### src/rtl/instr_encoder.sv
// RV32I instruction encoder with LI pseudo expansion.
// Two-entry output holding stage with valid/ready handshakes.
module instr_encoder #(
    parameter int CNT_W = 16
) (
    input  logic             clk,
    input  logic             rst_n,
    input  logic             in_valid,
    output logic             in_ready,
    input  logic [3:0]       in_kind,
    input  logic [2:0]       in_funct3,
    input  logic             in_f7b5,
    input  logic [4:0]       in_rd,
    input  logic [4:0]       in_rs1,
    input  logic [4:0]       in_rs2,
    input  logic [31:0]      in_imm,
    output logic             out_valid,
    input  logic             out_ready,
    output logic [31:0]      out_instr,
    output logic             out_last,
    output logic             err,
    output logic [CNT_W-1:0] word_count
);

    localparam logic [6:0] OPC_OP     = 7'h33;
    localparam logic [6:0] OPC_OP_IMM = 7'h13;
    localparam logic [6:0] OPC_LOAD   = 7'h03;
    localparam logic [6:0] OPC_STORE  = 7'h23;
    localparam logic [6:0] OPC_BRANCH = 7'h63;
    localparam logic [6:0] OPC_JAL    = 7'h6F;
    localparam logic [6:0] OPC_JALR   = 7'h67;
    localparam logic [6:0] OPC_LUI    = 7'h37;
    localparam logic [6:0] OPC_AUIPC  = 7'h17;

    typedef enum logic [1:0] {
        S_EMPTY = 2'd0,
        S_ONE   = 2'd1,
        S_FIRST = 2'd2
    } state_t;

    state_t           state_q, state_d;
    logic [31:0]      instr_q, instr_d;
    logic [31:0]      pend_q, pend_d;
    logic             last_q, last_d;
    logic             err_q, err_d;
    logic [CNT_W-1:0] cnt_q, cnt_d;

    logic [31:0] enc_w0, enc_w1;
    logic        enc_two, enc_ill;
    logic        li_small;
    logic [19:0] li_hi;
    logic        accept, consume, load_new;

    // (imm + 0x800) >> 12 is imm[31:12] plus the carry out of imm[11]
    assign li_small = (in_imm[31:11] == {21{in_imm[11]}});
    assign li_hi    = in_imm[31:12] + {19'd0, in_imm[11]};

    always_comb begin
        enc_w0  = '0;
        enc_w1  = '0;
        enc_two = 1'b0;
        enc_ill = 1'b0;
        unique case (in_kind)
            4'd0: enc_w0 = {1'b0, in_f7b5, 5'd0, in_rs2, in_rs1,
                            in_funct3, in_rd, OPC_OP};
            4'd1: begin
                if (in_funct3 == 3'b001 || in_funct3 == 3'b101)
                    enc_w0 = {1'b0, in_f7b5, 5'd0, in_imm[4:0], in_rs1,
                              in_funct3, in_rd, OPC_OP_IMM};
                else
                    enc_w0 = {in_imm[11:0], in_rs1, in_funct3,
                              in_rd, OPC_OP_IMM};
            end
            4'd2: enc_w0 = {in_imm[11:0], in_rs1, in_funct3,
                            in_rd, OPC_LOAD};
            4'd3: enc_w0 = {in_imm[11:5], in_rs2, in_rs1, in_funct3,
                            in_imm[4:0], OPC_STORE};
            4'd4: enc_w0 = {in_imm[12], in_imm[10:5], in_rs2, in_rs1,
                            in_funct3, in_imm[4:1], in_imm[11], OPC_BRANCH};
            4'd5: enc_w0 = {in_imm[20], in_imm[10:1], in_imm[11],
                            in_imm[19:12], in_rd, OPC_JAL};
            4'd6: enc_w0 = {in_imm[11:0], in_rs1, 3'b000,
                            in_rd, OPC_JALR};
            4'd7: enc_w0 = {in_imm[31:12], in_rd, OPC_LUI};
            4'd8: enc_w0 = {in_imm[31:12], in_rd, OPC_AUIPC};
            4'd9: begin
                if (li_small) begin
                    enc_w0 = {in_imm[11:0], 5'd0, 3'b000,
                              in_rd, OPC_OP_IMM};
                end else begin
                    enc_w0  = {li_hi, in_rd, OPC_LUI};
                    enc_w1  = {in_imm[11:0], in_rd, 3'b000,
                               in_rd, OPC_OP_IMM};
                    enc_two = (in_imm[11:0] != 12'd0);
                end
            end
            default: enc_ill = 1'b1;
        endcase
    end

    always_ff @(posedge clk or negedge rst_n) begin
        if (!rst_n) begin
            state_q <= S_EMPTY;
            instr_q <= '0;
            pend_q  <= '0;
            last_q  <= 1'b0;
            err_q   <= 1'b0;
            cnt_q   <= '0;
        end else begin
            state_q <= state_d;
            instr_q <= instr_d;
            pend_q  <= pend_d;
            last_q  <= last_d;
            err_q   <= err_d;
            cnt_q   <= cnt_d;
        end
    end

    always_comb begin
        state_d = state_q;
        unique case (state_q)
            S_EMPTY: begin
                if (load_new)
                    state_d = enc_two ? S_FIRST : S_ONE;
            end
            S_ONE: begin
                if (consume) begin
                    if (load_new)
                        state_d = enc_two ? S_FIRST : S_ONE;
                    else
                        state_d = S_EMPTY;
                end
            end
            S_FIRST: begin
                if (consume)
                    state_d = S_ONE;
            end
            default: state_d = S_EMPTY;
        endcase
    end

    always_comb begin
        in_ready  = (state_q == S_EMPTY) ||
                    (state_q == S_ONE && out_ready);
        out_valid = (state_q != S_EMPTY);
        accept    = in_valid && in_ready;
        consume   = out_valid && out_ready;
        load_new  = accept && !enc_ill;

        instr_d = instr_q;
        pend_d  = pend_q;
        last_d  = last_q;
        err_d   = accept && enc_ill;
        cnt_d   = cnt_q + {{(CNT_W-1){1'b0}}, consume};

        if (state_q == S_FIRST && consume) begin
            instr_d = pend_q;
            last_d  = 1'b1;
        end else if (load_new) begin
            instr_d = enc_w0;
            pend_d  = enc_w1;
            last_d  = !enc_two;
        end
    end

    assign out_instr  = instr_q;
    assign out_last   = last_q;
    assign err        = err_q;
    assign word_count = cnt_q;

endmodule
### config.mk
export PLATFORM = ihp-sg13g2
export DESIGN_NAME = instr_encoder
export DESIGN_NICKNAME = d
export VERILOG_FILES = /design/src/rtl/instr_encoder.sv
export SDC_FILE = /design/constraint.sdc
export NUM_CORES = 1
export LEC_CHECK = 0
export BUFFER_PORTS_ARGS = -buffer_cell sg13g2_buf_2
export CORE_MARGIN = 24
export CORE_UTILIZATION = 50
export DETAILED_ROUTE_END_ITERATION = 6
export GPL_TIMING_DRIVEN = 0
export PLACE_DENSITY = 0.79
export SYNTH_ARGS = -nofsm -noshare
export SYNTH_HDL_FRONTEND = slang
export SYNTH_SLANG_ARGS = --single-unit
export TNS_END_PERCENT = 50
### constraint.sdc
create_clock -name clk -period 1.6 [get_ports clk]
set_input_delay 0.32 -clock clk [delete_from_list [all_inputs] [get_ports clk]]
set_output_delay 0.32 -clock clk [all_outputs]
set_load 0.02 [all_outputs]
==> impl_metrics.toml <==
[place]
io_buffers = 102
post-dp-hpwl_um = 16800
pre_cts_slack_ns = -0.485
routabilityCongestion = 0.546
dp.cells = 626

[grt]
grtUsageTotal_pct = 9.65
grt_max_degree = 17
grt_pass1_wl_um = 31100
gr-total-overflow = 0
antenna_found_initial = 0
grt_pass1_vias = 4524

[cells_and_area]
finish.utilization_pct = 64.7
final_common_cell = "buf_2"
area.growth.synth_to_final_pct = 23.6
diodes = 0
fin_nets = 712
drive_gt1_share_pct = 24.9
finalNonFillerCells = 662
layout_common_cells = "buf_2, dfrbpq_1, buf_1"

[logic_synthesis]
seq_area_frac_synth_pct = 45.0
syn_avg_cell_area_sq_um = 15.5
yosysUniqueCellTypes = 36
synthesis.area_sq_mm = 0.00751
ys_warn_count = 1
syn_inst = 484
synth_seq_cells = 69
synth_fp_nets = 543
synth_top_flop_cell = "dfrbpq_1"

[sta]
finalCritPeriodShare_pct = 96.6
grt_setup_unrepaired = "no"
setup_viol = 0
report.final.slew_viol_count = 0
drv_fanout = 1
final-hold-violation-count = 0
maxSlewHeadroom_pct = 81.6
skew_ns = 0.00945
hold_ws_ns = 0.191
setup_slack_ns = 0.0548
finalSetupTns_ns = 0
layout_min_cycle_time_ns = 1.55
fmaxAchievable_mhz = 647
worst_pin_slew_ns = 0.462

[clock_network]
path_clk_slew_ns = 0.03
clk_latency_ns = 0.34
numCtsBuffers = 17
cts_tree = "done"
htreeDepth = 4
clkSinkCount = 69
cts_hold_buf = 0
clock_path_buffers = 2
cts_root_buf = "buf_4"

[floorplanning]
die_x_um = 171
core_area_sq_mm = 0.0143
pin_count = 111
taps = 0
die_h_um = 171
die-area_sq_mm = 0.0291
rows = 31
floorplan.initialDensity_pct = 52.4

[critical_path]
reg2reg_from = "state_q[1]"
path_class = "in -> reg"
startpoint_type = "primary input"
reg2reg_to = "out_instr[19]"
crit_path_end = "out_instr[25]"
worstSetupEndpointType = "flop"
startpoint = "in_imm[11]"
crit_arrival_ns = 1.75
worstPathRequired_ns = 1.80
r2r_cells = 8
crit_fanout = 8
r2r_setup_slack_ns = 0.16

[route]
routed_wirelength_um = 20900
drtPass1Iterations = 5
antenna_left = 0
post_drt_wl_per_cell_um = 31.6
viasPerCell = 6.80
vias = 4501
drcViolationCount = 0
drt_iter0_markers = 419

[power]
p_switching_mw = 1.08
power_frac_clock_pct = 26.7
seq_power_share_pct = 56.7
powerDensity_mw_per_mm2 = 515
comb_power_share_pct = 16.6
intPower_mw = 3.71
p_sw_share_pct = 22.5
leakage_nw = 372
vdd_drop_max_uv = 8710

[outcome]
violations = "max-fanout violations"
status = "complete, but fails checks"

[job]
maxCapViolCount = 0

[min_path]
worst_hold_path_type = "in -> reg"
-- power groups by stage --
stage	combinational, mW	sequential, mW	clock (mW)
2_1_floorplan	0.293	2.83	0
3_3_place_gp	0.741	2.73	0
3_5_place_dp	0.784	2.73	0
4_1_cts	0.788	2.71	1.29
5_1_grt	0.865	2.73	1.36
6_report	0.792	2.71	1.28
-- synth_stat cells (11+ instances only) --
| master | n | area share, % |
|---|---|---|
| dfrbpq_1 | 69 | 45 |
| a22oi_1 | 45 | 6.5 |
| nand2_1 | 43 | 4.2 |
| o21ai_1 | 42 | 5.1 |
| inv_1 | 33 | 2.4 |
| a21oi_1 | 27 | 3.3 |
| a221oi_1 | 24 | 4.6 |
| nand3_1 | 23 | 2.8 |
| buf_1 | 19 | 1.8 |
| nor3_1 | 17 | 2.1 |
| nand4_1 | 16 | 2.3 |
| nor2_1 | 15 | 1.4 |
| xnor2_1 | 15 | 2.9 |
| buf_4 | 11 | 2.1 |
-- registers in the layout, indices dropped and copies added (netlist names) --
signal,cells
pend_q,18
err,1
word_count,16
state_q,2
out_last,1
out_instr,31
-- routing by layer --
metal | GRT usage [%] | vias to the layer above | wire length [um]
Metal1 | - | 2167 | -
Metal3 | 15.2 | 230 | 9330
Metal4 | 0.591 | 4 | 1670
Metal2 | 23.7 | 2100 | 9870
Metal5 | 0 | - | 28
-- logic make-up after synthesis --
kind of cell	share of synthesized area, %
and+or+nand+nor	20.7
buffers and inverters	8.55
DFF	45.0
xor gates and xnor gates	3.67
muxes	0.507
AOI/OAI and AO/OA	21.5
-- critical path, cell delays in order --
cell and delay, ns:
buf_16 0.05, buf_1 0.17, nand4_1 0.13, buf_4 0.13
nor4_1 0.40, and3_1 0.22, o21ai_1 0.06, a221oi_1 0.18
o21ai_1 0.08
-- how the worst min path moves through the flow --
stage | to | slack, ns | depth (start not counted) | startpoint
after floorplan | out_instr[31] | 0.26 | 2 | pend_q[31]
after global placement | word_count[15] | 0.27 | 1 | word_count[15]
after detailed placement | word_count[15] | 0.27 | 1 | word_count[15]
after CTS | pend_q[16] | 0.17 | 3 | in_rd[1]
after global routing | pend_q[15] | 0.16 | 3 | in_rd[0]
final | pend_q[16] | 0.19 | 3 | in_rd[1]
-- repair_timing --
action                                  4_1_cts  5_1_grt
endpoints found under the setup margin       40       41
gates resized for setup                       4       13
pin swaps                                     1        3
setup buffers                                 2        7
-- cell type report --
| cell class | instances | area [sq um] |
|---|---|---|
| multi-input combinational | 341 | 3510 |
| clock buffer | 17 | 392 |
| timing repair buffer | 151 | 1310 |
| clock inverter | 11 | 59.9 |
| inverter | 33 | 180 |
| buffer | 40 | 457 |
| fill | 734 | 5060 |
| sequential | 69 | 3380 |
-- metrics by stage --
stage               power (mW)  instance area, sq um
global placement          3.47                  8440
floorplan                 3.13                  7510
finish                    4.79                  9290
CTS                       4.80                  9210
detailed placement        3.52                  8730
global route              4.96                  9290
(Power assumes the default switching activity.)
